$ cat config.mk
export PLATFORM = asap7
export DESIGN_NAME = seg7_scan_driver
export DESIGN_NICKNAME = d
export VERILOG_FILES = /design/src/rtl/seg7_pkg.sv /design/src/rtl/seg7_decoder.sv /design/src/rtl/seg7_scan_driver.sv
export SDC_FILE = /design/constraint.sdc
export NUM_CORES = 1
export LEC_CHECK = 0
export BUFFER_PORTS_ARGS = -buffer_cell BUFx2_ASAP7_75t_R
export CORE_ASPECT_RATIO = 0.75
export CORE_MARGIN = 1
export CORE_UTILIZATION = 35
export CORNER = TC
export CTS_CLUSTER_DIAMETER = 50
export DETAILED_ROUTE_END_ITERATION = 10
export HOLD_SLACK_MARGIN = 10.0
export SLEW_MARGIN = 20
export SYNTH_ARGS = -nofsm -noshare
export SYNTH_HDL_FRONTEND = slang
export SYNTH_HIERARCHICAL = 1
export SYNTH_MINIMUM_KEEP_SIZE = 0
export SYNTH_SLANG_ARGS = --single-unit
export TNS_END_PERCENT = 30
$ cat constraint.sdc
# times in ps, capacitances in fF
create_clock -name clk -period 760 [get_ports clk]
set_input_delay 114 -clock clk [delete_from_list [all_inputs] [get_ports clk]]
set_output_delay 114 -clock clk [all_outputs]
set_load 2 [all_outputs]
$ cat src/rtl/seg7_pkg.sv
// Shared segment constants and the nibble-to-segment decode used by the
// seven-segment scan driver and its standalone decoder.
//
// Segment bit order: {g,f,e,d,c,b,a}, bit 0 = a, bit 6 = g. All patterns here
// are active-high (1 = segment lit); pin polarity is applied by the driver.
package seg7_pkg;

  localparam logic [6:0] SEG_0     = 7'h3F;
  localparam logic [6:0] SEG_1     = 7'h06;
  localparam logic [6:0] SEG_2     = 7'h5B;
  localparam logic [6:0] SEG_3     = 7'h4F;
  localparam logic [6:0] SEG_4     = 7'h66;
  localparam logic [6:0] SEG_5     = 7'h6D;
  localparam logic [6:0] SEG_6     = 7'h7D;
  localparam logic [6:0] SEG_7     = 7'h07;
  localparam logic [6:0] SEG_8     = 7'h7F;
  localparam logic [6:0] SEG_9     = 7'h6F;
  localparam logic [6:0] SEG_A     = 7'h77;
  localparam logic [6:0] SEG_B     = 7'h7C;
  localparam logic [6:0] SEG_C     = 7'h39;
  localparam logic [6:0] SEG_D     = 7'h5E;
  localparam logic [6:0] SEG_E     = 7'h79;
  localparam logic [6:0] SEG_F     = 7'h71;
  localparam logic [6:0] SEG_DASH  = 7'h40;
  localparam logic [6:0] SEG_BLANK = 7'h00;

  // In BCD mode the non-decimal codes A-F show a dash so bad data is visible.
  function automatic logic [6:0] seg7_decode(input logic [3:0] nibble,
                                             input logic       hex_mode);
    logic [6:0] seg;
    seg = SEG_DASH;
    case (nibble)
      4'h0:    seg = SEG_0;
      4'h1:    seg = SEG_1;
      4'h2:    seg = SEG_2;
      4'h3:    seg = SEG_3;
      4'h4:    seg = SEG_4;
      4'h5:    seg = SEG_5;
      4'h6:    seg = SEG_6;
      4'h7:    seg = SEG_7;
      4'h8:    seg = SEG_8;
      4'h9:    seg = SEG_9;
      4'hA:    seg = hex_mode ? SEG_A : SEG_DASH;
      4'hB:    seg = hex_mode ? SEG_B : SEG_DASH;
      4'hC:    seg = hex_mode ? SEG_C : SEG_DASH;
      4'hD:    seg = hex_mode ? SEG_D : SEG_DASH;
      4'hE:    seg = hex_mode ? SEG_E : SEG_DASH;
      default: seg = hex_mode ? SEG_F : SEG_DASH;
    endcase
    return seg;
  endfunction

endpackage

$ cat src/rtl/seg7_decoder.sv
// Combinational single-digit decoder: nibble + mode + blank -> active-high
// segment pattern. Usable on its own wherever one static digit is needed.
module seg7_decoder
  import seg7_pkg::*;
(
  input  logic [3:0] nibble_i,
  input  logic       hex_mode_i,
  input  logic       blank_i,
  output logic [6:0] seg_o
);

  // Blanking overrides the decoded glyph entirely.
  assign seg_o = blank_i ? SEG_BLANK : seg7_decode(nibble_i, hex_mode_i);

endmodule

$ cat src/rtl/seg7_scan_driver.sv
// Time-multiplexed multi-digit seven-segment driver. Holds a shadow copy of
// the display data, scans one digit per CLK_DIV cycles and drives registered,
// polarity-adjusted pin outputs.
module seg7_scan_driver
  import seg7_pkg::*;
#(
  parameter int NUM_DIGITS     = 4,
  parameter int CLK_DIV        = 1000,
  parameter bit SEG_ACTIVE_LOW = 1'b0,
  parameter bit DIG_ACTIVE_LOW = 1'b0
) (
  input  logic                    clk,
  input  logic                    rst_n,
  input  logic                    en,
  input  logic                    load,
  input  logic [4*NUM_DIGITS-1:0] value,
  input  logic [NUM_DIGITS-1:0]   dp_in,
  input  logic                    hex_mode,
  input  logic                    blank_lz,
  output logic [6:0]              Segment,
  output logic                    dp,
  output logic [NUM_DIGITS-1:0]   digit_en,
  output logic                    frame_done
);

  // A single-digit build still needs a 1-bit index to keep widths legal.
  localparam int IDX_W = (NUM_DIGITS > 1) ? $clog2(NUM_DIGITS) : 1;
  localparam int DIV_W = $clog2(CLK_DIV);
  localparam logic [IDX_W-1:0] IDX_LAST = IDX_W'(NUM_DIGITS - 1);
  localparam logic [DIV_W-1:0] DIV_LAST = DIV_W'(CLK_DIV - 1);

  logic [4*NUM_DIGITS-1:0] sh_value_q, sh_value_d;
  logic [NUM_DIGITS-1:0]   sh_dp_q, sh_dp_d;
  logic                    sh_hex_q, sh_hex_d;
  logic                    sh_blz_q, sh_blz_d;

  logic [DIV_W-1:0]        div_cnt_q, div_cnt_d;
  logic [IDX_W-1:0]        digit_idx_q, digit_idx_d;

  logic [6:0]              seg_out_q, seg_out_d;
  logic                    dp_out_q, dp_out_d;
  logic [NUM_DIGITS-1:0]   dig_out_q, dig_out_d;
  logic                    frame_q, frame_d;

  logic [NUM_DIGITS-1:0]   blank_mask;
  logic [3:0]              cur_nib;
  logic                    cur_dp;
  logic                    cur_blank;
  logic [NUM_DIGITS-1:0]   cur_onehot;
  logic [6:0]              cur_seg;

  // Shadow capture: load is honoured regardless of en.
  always_comb begin
    sh_value_d = sh_value_q;
    sh_dp_d    = sh_dp_q;
    sh_hex_d   = sh_hex_q;
    sh_blz_d   = sh_blz_q;
    if (load) begin
      sh_value_d = value;
      sh_dp_d    = dp_in;
      sh_hex_d   = hex_mode;
      sh_blz_d   = blank_lz;
    end
  end

  // Dwell divider and digit index; both park at zero while disabled so a
  // re-enable always starts at digit 0 with a full dwell.
  always_comb begin
    div_cnt_d   = div_cnt_q;
    digit_idx_d = digit_idx_q;
    if (!en) begin
      div_cnt_d   = '0;
      digit_idx_d = '0;
    end else if (div_cnt_q == DIV_LAST) begin
      div_cnt_d   = '0;
      digit_idx_d = (digit_idx_q == IDX_LAST) ? '0 : digit_idx_q + 1'b1;
    end else begin
      div_cnt_d   = div_cnt_q + 1'b1;
    end
  end

  // Pulse marks the last cycle of the last digit, i.e. the end of a frame.
  assign frame_d = en && (div_cnt_q == DIV_LAST) && (digit_idx_q == IDX_LAST);

  // Leading-zero mask: walk from the most significant digit down, staying
  // blank while every digit seen so far is zero with no decimal point.
  always_comb begin
    logic upper_clear;
    upper_clear = 1'b1;
    blank_mask  = '0;
    for (int d = NUM_DIGITS - 1; d >= 0; d--) begin
      upper_clear   = upper_clear && (sh_value_q[4*d +: 4] == 4'h0) && !sh_dp_q[d];
      blank_mask[d] = sh_blz_q && upper_clear;
    end
    blank_mask[0] = 1'b0;
  end

  // Select the data for the digit currently being scanned.
  always_comb begin
    cur_nib    = 4'h0;
    cur_dp     = 1'b0;
    cur_blank  = 1'b0;
    cur_onehot = '0;
    for (int d = 0; d < NUM_DIGITS; d++) begin
      if (digit_idx_q == IDX_W'(d)) begin
        cur_nib       = sh_value_q[4*d +: 4];
        cur_dp        = sh_dp_q[d];
        cur_blank     = blank_mask[d];
        cur_onehot[d] = 1'b1;
      end
    end
  end

  seg7_decoder u_decoder (
    .nibble_i   (cur_nib),
    .hex_mode_i (sh_hex_q),
    .blank_i    (cur_blank),
    .seg_o      (cur_seg)
  );

  // Output register inputs: dark whenever scanning is disabled.
  always_comb begin
    seg_out_d = SEG_BLANK;
    dp_out_d  = 1'b0;
    dig_out_d = '0;
    if (en) begin
      seg_out_d = cur_seg;
      dp_out_d  = cur_dp;
      dig_out_d = cur_onehot;
    end
  end

  // All state, with asynchronous clear to a dark display.
  always_ff @(posedge clk or negedge rst_n) begin
    if (!rst_n) begin
      sh_value_q  <= '0;
      sh_dp_q     <= '0;
      sh_hex_q    <= 1'b0;
      sh_blz_q    <= 1'b0;
      div_cnt_q   <= '0;
      digit_idx_q <= '0;
      seg_out_q   <= SEG_BLANK;
      dp_out_q    <= 1'b0;
      dig_out_q   <= '0;
      frame_q     <= 1'b0;
    end else begin
      sh_value_q  <= sh_value_d;
      sh_dp_q     <= sh_dp_d;
      sh_hex_q    <= sh_hex_d;
      sh_blz_q    <= sh_blz_d;
      div_cnt_q   <= div_cnt_d;
      digit_idx_q <= digit_idx_d;
      seg_out_q   <= seg_out_d;
      dp_out_q    <= dp_out_d;
      dig_out_q   <= dig_out_d;
      frame_q     <= frame_d;
    end
  end

  // Pin polarity sits after the registers so reset levels follow it too.
  assign Segment    = seg_out_q ^ {7{SEG_ACTIVE_LOW}};
  assign dp         = dp_out_q ^ SEG_ACTIVE_LOW;
  assign digit_en   = dig_out_q ^ {NUM_DIGITS{DIG_ACTIVE_LOW}};
  assign frame_done = frame_q;

endmodule

==> results.rst, run 1 <==
.. list-table::
   :header-rows: 1

   * - Metric
     - Value
   * - Crit Reg-Reg Endpoint
     - Segment[6]
   * - Startpoint of the lowest-slack register-to-register path
     - digit_idx_q[0]
   * - Slowest-stage cell, CP
     - DFFASRHQNx1
   * - Initial drt markers
     - 88
   * - Boundary pin count
     - 39
   * - Critical Path Sink Type
     - flop
   * - Final worst-path cycle share
     - a little over half
   * - Final setup vio count
     - 0
   * - Worst-case headroom to the max-slew limit
     - a little under a third
   * - M3 layer wire length in the routed design
     - around 270 um
   * - Share of power burned in combinational logic
     - 24.0%
   * - Post-synthesis sequential element count
     - 47
   * - Total Die Area
     - between 100 and 150 um^2
   * - Number of hold violations in the final report
     - 0
   * - Pwr per Cell Area
     - 3053 nW/um^2
   * - Average wire length per cell after detail routing
     - approximately 1.6 um
   * - WL M2
     - between 200 and 300 um
   * - Width of the die
     - ~14 um
   * - Insertion delay of the later-clocked pin in the worst-skew pair
     - 59 ps
   * - Setup repair after global routing missed its margin
     - false
   * - Final layout net count
     - between 300 and 400
   * - Mean post-synth cell area
     - between 0.1 and 0.15 um^2
   * - Share of synthesized area occupied by flip-flops and latches
     - slightly below 50%
   * - Final Max Slew Viols
     - 0
   * - Largest vdd supply drop
     - 0.7975 mV
   * - Peak Freq
     - 2434 MHz
   * - Die height
     - between 10 and 15 um
   * - CTS clock-pin slew for the worst setup and hold paths
     - about 27 ps
   * - Arrival time worst endpoint
     - approximately 460 ps
   * - Maximum fanout along the worst path
     - 26
   * - Number of buffers inserted by hold repair at cts
     - 0
   * - Power after layout
     - 129.8 uW
   * - Crit-path cells
     - NAND2x1 > OA211x2 > AO21x1 > INVx1 > OR3x1 > OA211x2 > OA21x2 > AND2x2
   * - Final routed wirelength across all metal layers
     - about 630 um
   * - Level count of the clock H-tree
     - 2
   * - Power share of the sequential group
     - 46.5%
   * - Detail Route Antenna Nets
     - 0
   * - Detail-routed via count per cell
     - a little over 6
   * - P_sw
     - ~44 uW
   * - Internal
     - 85.64 uW
   * - Maximum clock skew at final layout
     - roughly 4.5 ps
   * - Slew at the pin closest to its max-slew limit
     - ~220 ps
   * - Result of the run
     - completed
   * - Sort of element at the start of the critical path
     - flop
   * - Total Neg Setup Slack
     - 0 ps
   * - Cell class contributing the biggest share of worst-path delay
     - compound AO/OA/AOI/OAI gates
   * - Maxcap violations
     - 0
   * - Placer Congestion
     - roughly 0.55
   * - Via count of the first global-routing pass
     - ~2.3k
   * - Share of final-layout standard cells stronger than drive strength 1
     - approximately 31%
   * - Synthesized area
     - ~36 um^2
   * - Clock tree from TritonCTS
     - built
   * - Number of buffers created by CTS
     - 5
   * - Root Buffer
     - BUFx4
   * - Critical Path Start
     - digit_idx_q[0]
   * - Remaining DRCs
     - 0
   * - Share of synthesized registers carrying an async set or reset
     - between 90% and 100%
   * - Worst hold path stage count
     - 2
   * - Buffers plus inverters on the worst setup path
     - 1
   * - Primary flip-flop cell chosen by synthesis mapping
     - DFFASRHQNx1
   * - Maximum number of pins on one net before global-route repair
     - 48
   * - Leak
     - between 0.02 and 0.03 uW
   * - Wire length on M4
     - around 58 um
   * - Max stage delay on crit path
     - around 140 ps
   * - GRT Resource Usage Total
     - ~5.6%
   * - Crit path time final
     - between 400 and 500 ps
   * - Top Metal Used
     - M5
   * - Count of input and output buffers
     - 38
   * - Worst-case clock buffer depth
     - 2
   * - 1st-pass router iterations
     - 4
   * - Clock tree sinks
     - between 40 and 50
   * - Filler cell count in the final layout
     - ~550
   * - HPWL reported at the end of detailed placement
     - 460.6 um
   * - Worst setup path category
     - flop to flop
   * - R2r setup slk
     - approximately 350 ps
   * - Number of rows created at floorplan
     - 32
   * - Area of the core region
     - 100.8 um^2
   * - Synthesis warning total
     - 33
   * - Via count
     - between 2k and 2.5k
   * - Number of antenna cells inserted
     - 0
   * - Number of different library cells in the post-synthesis netlist
     - 32
   * - Initial standard-cell utilization of the core
     - approximately 36%
   * - Data required time at the worst endpoint
     - about 810 ps
   * - CP endpoint
     - Segment[6]
   * - Cell count along the critical path
     - 8
   * - Most frequent CP cell
     - OA211x2
   * - Post-CTS Repair Setup Buffers
     - 0
   * - Global-route wire length before repair
     - between 1 and 1.5 mm
   * - Class of the most critical hold timing path
     - flop to flop
   * - Total congestion overflow after global routing
     - 0
   * - Switching part of the total
     - between 30% and 40%
   * - Cell depth of the worst flop-to-flop path
     - 8
   * - Gates resized, CTS repair
     - 0
   * - Syn-to-layout area delta
     - 17.59%
   * - Instance count of the mapped netlist
     - between 200 and 300
   * - Part of the power in the clock network
     - between 20% and 30%
power by group through the flow:
stage               logic [uW]  clock network, uW  registers, uW
floorplan                 25.3                  0           61.4
detailed placement        31.2                  0           62.0
global placement          31.1                  0           62.0
global route              33.0               41.8           60.7
CTS                       31.2               39.8           60.4
finish                    31.2               38.2           60.3
worst min path at each step:
stage | start | to | slack (ps)
global route | value[5] | sh_value_q[5] | 65
CTS | value[7] | sh_value_q[7] | 68
detailed placement | sh_value_q[1] | sh_value_q[1] | 71
floorplan | sh_blz_q | sh_blz_q | 68
finish | sh_value_q[1] | sh_value_q[1] | 69
global placement | sh_value_q[1] | sh_value_q[1] | 70
logic make-up after synthesis:
logic type	count (synthesis)	share of synthesized area [%]
AOI/OAI and AO/OA	61	17.02
xor gates and xnor gates	2	0.8875
adders and majority gates	1	0.3630
buffers and inverters	49	7.422
DFF	47	49.29
other	1	0.1210
and+or+nand+nor	97	24.89
per-layer routing:
metal,up-vias,track usage [%]
M5,0,1.675
M7,-,0
M4,17,2.504
M1,965,-
M2,1332,13.33
M3,122,9.879
M6,0,0
flip-flops by register name, summed over array words and instances, names as in the netlist:
signal / count
digit_en: 4
digit_idx_q: 2
sh_dp_q: 4
sh_value_q: 16
Segment: 7
sh_hex_q: 1
sh_blz_q: 1
dp: 1
frame_done: 1
div_cnt_q: 10
per-stage QoR:
stage	cells	hold WS [ps]	utilization [%]	area [um^2]	setup WS, ps
2_1_floorplan	304	68.14	-	38.16	429.0
3_3_place_gp	394	70.31	41.44	41.76	363.3
3_5_place_dp	394	70.66	41.44	41.76	355.5
4_1_cts	402	67.62	42.17	42.50	351.2
5_1_grt	402	65.22	42.17	42.50	336.7
6_report	402	68.70	42.17	42.50	349.1
synth_stat cells (2+ instances only):
cell,count,area (um^2)
OR2x2,5,0.4374
OR5x1,3,0.3499
OR4x1,4,0.4082
OR3x1,7,0.6124
DFFASRHQNx1,47,17.82
NOR2x1,16,1.400
BUFx2,9,0.6561
AO221x1,3,0.4374
INVx2,2,0.1166
AO21x1,33,2.887
OAI21x1,3,0.3499
AND2x2,23,2.012
XOR2x2,2,0.3208
AND3x2,5,0.5103
OA21x2,9,0.9185
AND5x1,2,0.2333
AOI21x1,2,0.2333
INVx1,35,1.531
OA211x2,8,0.9331
BUFx6f,2,0.2916
NAND2x1,17,1.487
AND3x1,8,0.6998
AND4x1,4,0.4082
tightest hold or removal path, delay by kind of cell (launching register included):
kind	cells	cell delay, ps
AO/OA/AOI/OAI	1	21
flip-flops	1	55
buffers and inverters	1	11
cells in the final DEF, fill, tap and decap left out, drive strengths merged:
cell type,netlist,layout
OR3,7,7
AND5,2,2
AO221,3,3
OR5,3,3
MAJ,1,1
AND4,4,4
OA211,8,8
AND3,13,13
OA21,9,9
NAND2,18,18
DFFASRHQN,47,47
AO32,1,1
OR2,5,5
AO21,33,33
INV,37,40
AOI21,2,2
OA22,1,1
NOR2,17,17
AO22,1,1
TIEHI,1,47
OR4,4,4
BUF,12,43
AND2,24,24
OAI21,3,3
XOR2,2,2
layout make-up:
| cell class | count | area [um^2] | area share (%) |
|---|---|---|---|
| tap | 64 | 1.866 | 4.391 |
| timing repair buffer | 38 | 2.770 | 6.518 |
| sequential | 47 | 17.82 | 41.92 |
| clock buffer | 5 | 0.5103 | 1.201 |
| multi-input combinational | 161 | 15.60 | 36.71 |
| clock inverter | 3 | 0.2333 | 0.5489 |
| tie | 47 | 2.056 | 4.837 |
| inverter | 37 | 1.648 | 3.877 |
Power figures use the tool's default switching activity.
==> run 2: changes to the inputs <==
ABC_AREA = 1   (was not set)
clock period = 410 ps   (was 760 ps; I/O delays follow)
==> results.rst, run 2 <==
.. list-table::
   :header-rows: 1

   * - Metric
     - Value
   * - Crit path time final
     - 370.4 ps (-40.51 ps)
   * - Most used cells in the layout excluding fill and tap cells
     - NOR2x1 (48), DFFASRHQNx1 (47), TIEHIx1 (47)
   * - Initial standard-cell utilization of the core
     - 36.05% (+0.18 points)
   * - Critical Path Start
     - digit_idx_q[1]
   * - Post-synthesis sequential element count
     - 47 (unchanged)
   * - Number of flip-flops in the largest register
     - 16 (unchanged)
   * - Final layout net count
     - 393 (+8.3%)
   * - Share of synthesized area occupied by flip-flops and latches
     - 43.16% (-6.1 points)
   * - Share of synthesized registers carrying an async set or reset
     - 100.0% (unchanged)
   * - Primary flip-flop cell chosen by synthesis mapping
     - DFFASRHQNx1
   * - Root Buffer
     - BUFx4
   * - Number of hold violations in the final report
     - 0 (unchanged)
   * - Biggest area consumer among synthesized cells
     - DFFASRHQNx1
   * - Pwr per Cell Area
     - 5564 nW/um^2 (+82%)
   * - Clock tree from TritonCTS
     - built
   * - Final routed wirelength across all metal layers
     - 693 um (+9.7%)
   * - Count of input and output buffers
     - 38 (unchanged)
   * - Fin Hold WS
     - 17.16 ps (-51.54 ps)
   * - Filler cell count in the final layout
     - 578 (+4.7%)
   * - Total Die Area
     - 165.8 um^2 (+12%)
   * - Combined flip-flop and latch cell area
     - 17.82 um^2 (unchanged)
   * - Clock tree sinks
     - 47 (unchanged)
   * - 1st-pass router iterations
     - 2 (-2)
   * - Startpoint of the lowest-slack register-to-register path
     - digit_idx_q[1]
   * - Most common cell after layout, fill and taps aside
     - NOR2x1
   * - Setup repair after global routing missed its margin
     - false
   * - Worst-case clock buffer depth
     - 2 (unchanged)
   * - Gates resized, CTS repair
     - 0 (unchanged)
   * - Width of the die
     - 14.54 um (+5.9%)
   * - Critical Path Sink Type
     - flop
   * - Commonest cells in the netlist
     - NOR2x1 (48), DFFASRHQNx1 (47), INVx1 (32), AO21x1 (26), AOI21x1 (18)
   * - Via count of the first global-routing pass
     - 2379 (+4.4%)
   * - Number of buffers created by CTS
     - 5 (unchanged)
   * - Maximum fanout along the worst path
     - 9 (-65%)
   * - Register with the most flip-flops
     - sh_value_q
   * - Global-route wire length before repair
     - 1.166 mm (+10%)
   * - Leak
     - 0.03063 uW (+15%)
   * - Placer Congestion
     - 0.5400 (-1.1%)
   * - Mean post-synth cell area
     - 0.1448 um^2 (+3.4%)
   * - Worst-case headroom to the max-slew limit
     - 33.30% (+1.7 points)
   * - Dominant cells by area after synthesis
     - DFFASRHQNx1 (43%), NOR2x1 (10%), AO21x1 (5.5%), AOI21x1 (5.1%), AND2x2 (3.4%)
   * - Fraction of synthesized cell area taken by the top area cell type
     - 43.16% (-6.1 points)
   * - Total Neg Setup Slack
     - 0 ps (unchanged)
   * - Worst setup path category
     - flop to flop
   * - Maximum clock skew at final layout
     - 4.532 ps (+0.04804 ps)
   * - GRT Resource Usage Total
     - 5.420% (-0.15 points)
   * - Class of the most critical hold timing path
     - primary input to flop
   * - Synthesis warning total
     - 33 (unchanged)
   * - Final Max Slew Viols
     - 0 (unchanged)
   * - Instance count of the mapped netlist
     - 285 (+10%)
   * - Area of the core region
     - 114.5 um^2 (+14%)
   * - Final setup vio count
     - 0 (unchanged)
   * - Most numerous cell in the Yosys netlist
     - NOR2x1
   * - Detail-routed via count per cell
     - 5.690 (-6.1%)
   * - CTS clock-pin slew for the worst setup and hold paths
     - 28 ps (about the same)
   * - Average wire length per cell after detail routing
     - 1.589 um (+1.1%)
   * - Initial drt markers
     - 68 (-23%)
   * - Arrival time worst endpoint
     - 425 ps (-40 ps)
   * - Boundary pin count
     - 39 (unchanged)
   * - Die height
     - 11.40 um (+5.6%)
   * - Share of final-layout standard cells stronger than drive strength 1
     - 27.45% (-3.6 points)
   * - Insertion delay of the later-clocked pin in the worst-skew pair
     - 59 ps (about the same)
   * - Final worst-path cycle share
     - 90.35% (+36 points)
   * - Number of different library cells in the post-synthesis netlist
     - 32 (unchanged)
   * - Peak Freq
     - 2700 MHz (+11%)
   * - Level count of the clock H-tree
     - 2 (unchanged)
   * - HPWL reported at the end of detailed placement
     - 536.5 um (+16%)
   * - Result of the run
     - completed
   * - Detail Route Antenna Nets
     - 0 (unchanged)
   * - Total congestion overflow after global routing
     - 0 (unchanged)
   * - Startpoint of the lowest-slack hold path
     - dp_in[1]
   * - Slew at the pin closest to its max-slew limit
     - 213.5 ps (-5.530 ps)
   * - Area of combinational cells with multiple inputs
     - 19.99 um^2 (+28%)
   * - Synthesized area
     - 41.28 um^2 (+14%)
   * - Syn-to-layout area delta
     - 15.79%
   * - Sort of element at the start of the critical path
     - flop
   * - Maxcap violations
     - 0 (unchanged)
   * - Number of buffers inserted by hold repair at cts
     - 0 (unchanged)
   * - Data required time at the worst endpoint
     - 465 ps (-349 ps)
   * - Via count
     - 2481 (+1.8%)
   * - Remaining DRCs
     - 0 (unchanged)
   * - Number of rows created at floorplan
     - 34 (+6.3%)
   * - Largest vdd supply drop
     - 1.730 mV (+120%)
   * - Number of antenna cells inserted
     - 0 (unchanged)
   * - Post-CTS Repair Setup Buffers
     - 0 (unchanged)
   * - Maximum number of pins on one net before global-route repair
     - 48 (unchanged)
==> run 2: changes by cell type after synthesis, sizes merged, moves of 7 or more <==
cell,delta
OA211,-8
NOR3,+7
NAND3,+7
NOR2,+37
AO21,-7
AOI21,+16
==> run 2: area by class of cell <==
type	count	share of cell area, %
clock buffers	7	1.861
clock inverters	1	0.1525
inverters	37	3.905
multi-input cells	187	41.82
flip-flops and latches	47	37.28
well taps	68	4.149
tie cells	47	4.301
repair buffers	42	6.528
==> run 2: through the flow <==
stage | area (um^2) | total power (uW) | cells | worst slack (ps) | utilization, %
after floorplan | 43.29 | 173.2 | 331 | 92.22 | -
after global placement | 46.83 | 183.9 | 428 | 47.81 | 40.90
after detailed placement | 46.83 | 183.9 | 428 | 43.98 | 40.90
after CTS | 47.79 | 269.3 | 436 | 41.23 | 41.74
after global routing | 47.79 | 277.3 | 436 | 29.13 | 41.74
final | 47.79 | 265.9 | 436 | 39.58 | 41.74
==> run 2: path summary, 6_finish.rpt <==
path | endpoint | slack (ps) | cells past startpoint
min | sh_dp_q[1] | 17 | 2
min reg2reg | sh_hex_q | 76 | 2
max | Segment[4] | 40 | 8
max reg2reg | Segment[4] | 40 | 8
min in group asynchronous | Segment[2] | 39 | 1
max in group asynchronous | digit_idx_q[0] | 326 | 1
==> run 2: critical path, stage by stage (launching register included) <==
cell,delay [ps]
DFFASRHQNx1,98
NAND2x1,47
OA22x2,35
AOI22x1,43
NAND3x2,49
NOR2x1,28
NOR3x1,25
AOI21x1,13
AND2x2,24
==> run 2: kinds of logic (layout without fill, tap and decap cells) <==
kind of cell | count (synthesis) | after routing | share of synthesized area [%]
compound gates | 66 | 66 | 17.10
other cells | 1 | 47 | 0.1060
flops | 47 | 47 | 43.16
simple gates | 118 | 118 | 30.17
xor+xnor | 3 | 3 | 1.166
buf+inv | 50 | 87 | 8.301
==> run 2: per-layer routing <==
| layer | GRT usage [%] | up-vias | wire length, um |
|---|---|---|---|
| M7 | 0 | - | 0 |
| M6 | 0 | 0 | 0 |
| M5 | 1.108 | 0 | 11 |
| M4 | 2.598 | 15 | 63 |
| M3 | 8.629 | 116 | 285 |
| M2 | 14.61 | 1332 | 332 |
| M1 | - | 1018 | - |
==> run 2: where the power goes <==
group          internal, uW  leakage [uW]  switching [uW]
combinational          28.1        0.0218            39.1
clock                  41.5       0.00122            44.2
sequential              105       0.00759            7.63
==> run 3: changes to the inputs <==
clock period = 310 ps   (was 410 ps; I/O delays follow)
==> results.rst, run 3 (synthesized netlist as in run 2, its figures left out) <==
.. list-table::
   :header-rows: 1

   * - Metric
     - Value
   * - Crit-path cells
     - BUFx6f > NOR2x2 > BUFx6f > AND2x4 > AOI21x1 > INVx2 > NAND2x2 > OA21x2 > NOR2x1 > AOI21x1 > AND2x2
   * - GRT Resource Usage Total
     - 5.791% (+0.37 points)
   * - Number of rows created at floorplan
     - 34 (unchanged)
   * - Result of the run
     - finished, violations left
   * - Final setup vio count
     - 7 (+7)
   * - Final worst-path cycle share
     - 102.9% (+13 points)
   * - Remaining DRCs
     - 0 (unchanged)
   * - Final layout net count
     - 448 (+14%)
   * - R2r setup slk
     - -9 ps (-48 ps)
   * - Max stage delay on crit path
     - 62 ps (-36 ps)
   * - Total Die Area
     - 165.8 um^2 (unchanged)
   * - Number of flip-flops in the largest register
     - 16 (unchanged)
   * - Register with the most flip-flops
     - sh_value_q
   * - Share of final-layout standard cells stronger than drive strength 1
     - 38.06% (+11 points)
   * - Maximum number of pins on one net before global-route repair
     - 48 (unchanged)
   * - Average wire length per cell after detail routing
     - 1.470 um (-7.5%)
   * - Level count of the clock H-tree
     - 2 (unchanged)
   * - Area of the core region
     - 114.5 um^2 (unchanged)
   * - Crit path time final
     - 318.9 ps (-51.52 ps)
   * - Violated checks
     - negative setup slack
   * - Placer Congestion
     - 0.5163 (-4.4%)
   * - Leak
     - 0.03826 uW (+25%)
   * - Number of hold violations in the final report
     - 0 (unchanged)
   * - Crit Reg-Reg Endpoint
     - Segment[2]
   * - Class of the most critical hold timing path
     - primary input to flop
   * - Worst setup path category
     - flop to flop
   * - Pwr per Cell Area
     - 6838 nW/um^2 (+23%)
   * - Root Buffer
     - BUFx4
   * - CP endpoint
     - Segment[2]
   * - Width of the die
     - 14.54 um (unchanged)
   * - Die height
     - 11.40 um (unchanged)
   * - Worst-case headroom to the max-slew limit
     - 33.89% (+0.60 points)
   * - Cell depth of the worst flop-to-flop path
     - 11 (+3)
   * - Clock tree sinks
     - 47 (unchanged)
   * - Total congestion overflow after global routing
     - 0 (unchanged)
   * - Most common cell after layout, fill and taps aside
     - BUFx2
   * - Total Neg Setup Slack
     - -45.35 ps (-45.35 ps)
   * - Setup WS post-layout
     - -8.904 ps (-48.48 ps)
   * - Setup repair after global routing missed its margin
     - true
   * - Instance area after placement
     - 49.31 um^2 (+5.3%)
   * - Cell class contributing the biggest share of worst-path delay
     - simple AND/OR/NAND/NOR gates
   * - Maxcap violations
     - 0 (unchanged)
   * - Filler-free cell count of the finished design
     - 491 (+13%)
   * - Cell count along the critical path
     - 11 (+3)
   * - Data required time at the worst endpoint
     - 352 ps (-113 ps)
   * - Number of placed instances with taps included
     - 452 (+5.6%)
   * - Number of antenna cells inserted
     - 0 (unchanged)
   * - Peak Freq
     - 3136 MHz (+16%)
   * - Detail Route Antenna Nets
     - 0 (unchanged)
   * - Most used cells in the layout excluding fill and tap cells
     - BUFx2 (62), DFFASRHQNx1 (47), TIEHIx1 (47), NOR2x1 (47), BUFx3 (30)
   * - Final non-filler cell area
     - 52.84 um^2 (+11%)
   * - Maximum fanout along the worst path
     - 6 (-3)
   * - Slowest-stage cell, CP
     - DFFASRHQNx1
   * - Final routed wirelength across all metal layers
     - 722 um (+4.2%)
   * - Via count
     - 2718 (+9.6%)
   * - Syn-to-layout area delta
     - 28.01%
   * - Startpoint of the lowest-slack register-to-register path
     - digit_idx_q[1]
   * - Worst-case clock buffer depth
     - 2 (unchanged)
   * - Final Max Slew Viols
     - 0 (unchanged)
   * - Filler cell count in the final layout
     - 611 (+5.7%)
   * - Maximum clock skew at final layout
     - 3.977 ps (-0.5548 ps)
   * - Buffers plus inverters on the worst setup path
     - 3 (+3)
   * - Sort of element at the start of the critical path
     - flop
   * - Largest vdd supply drop
     - 1.814 mV (+4.9%)
   * - Number of buffers created by CTS
     - 5 (unchanged)
   * - CTS clock-pin slew for the worst setup and hold paths
     - 27 ps (-2 ps)
   * - Count of input and output buffers
     - 38 (unchanged)
   * - Boundary pin count
     - 39 (unchanged)
   * - Clock tree from TritonCTS
     - built
   * - Arrival time worst endpoint
     - 361 ps (-64 ps)
   * - Critical Path Sink Type
     - flop
   * - Critical Path Start
     - digit_idx_q[1]
   * - Initial standard-cell utilization of the core
     - 36.05% (unchanged)
   * - HPWL reported at the end of detailed placement
     - 564.2 um (+5.2%)
   * - 1st-pass router iterations
     - 3 (+1)
   * - Insertion delay of the later-clocked pin in the worst-skew pair
     - 58 ps (about the same)
   * - Global-route wire length before repair
     - 1.263 mm (+8.3%)
   * - Slew at the pin closest to its max-slew limit
     - 211.5 ps (-1.907 ps)
   * - Initial drt markers
     - 53 (-22%)
   * - Detail-routed via count per cell
     - 5.536 (-2.7%)
   * - Via count of the first global-routing pass
     - 2700 (+13%)
## run 3: changes by cell type in the layout (fill, tap and decap cells not counted), sizes merged
cell  before  now
BUF       49  105
INV       38   37
## run 3: how the worst min path moves through the flow
stage                  start             to  slack (ps)  cells after the start
floorplan              rst_n     Segment[0]          25                      0
global placement    value[3]  sh_value_q[3]          70                      2
detailed placement  hex_mode       sh_hex_q          70                      2
CTS                 value[3]  sh_value_q[3]          20                      3
global route        value[3]  sh_value_q[3]          19                      3
finish              value[9]  sh_value_q[9]          21                      3
## run 3: final cells by class
class	count	area [um^2]	area share (%)
clock buffer	8	0.8602	1.628
inverter	37	1.939	3.670
multi-input combinational	187	20.16	38.16
sequential	47	17.82	33.72
tap	68	1.983	3.753
tie	47	2.056	3.891
timing repair buffer	97	8.019	15.18
## run 3: repair_timing
item	CTS	global route
setup endpoints to repair	7	7
hold buffers	22	0
setup buffers	9	0
hold endpoints to repair	22	0
resized for setup	5	1
pin swaps	13	2
## run 3: metal layers
| metal | GRT usage, % | wire length, um |
|---|---|---|
| M4 | 2.479 | 54 |
| M5 | 1.256 | 15 |
| M2 | 15.20 | 340 |
| M3 | 9.737 | 312 |
| M7 | 0 | 0 |
| M6 | 0 | 0 |
## run 3: metrics by stage
| step | setup slack [ps] | utilization (%) | hold slack, ps | power [uW] |
|---|---|---|---|---|
| global route | -21.81 | 46.14 | 18.77 | 376.9 |
| finish | -8.904 | 46.14 | 20.82 | 361.3 |
| floorplan | 0.8625 | - | 25.34 | 229.1 |
| CTS | -9.481 | 46.13 | 20.20 | 363.7 |
| global placement | -15.32 | 43.06 | 70.02 | 251.6 |
| detailed placement | -18.06 | 43.06 | 70.24 | 252.1 |
## run 3: worst reg2reg max path: stages (launching register included)
cell and delay [ps]:
DFFASRHQNx1 62, BUFx6f 24, NOR2x2 17, BUFx6f 21, AND2x4 18, AOI21x1 37, INVx2 22, NAND2x2 24
OA21x2 29, NOR2x1 13, AOI21x1 13, AND2x2 24
## run 3: where the power goes
group / switching, uW / total [uW] / internal [uW]
registers: 9.73 / 149 / 139
clock network: 55.7 / 105 / 49.1
logic: 56.4 / 107 / 51.0
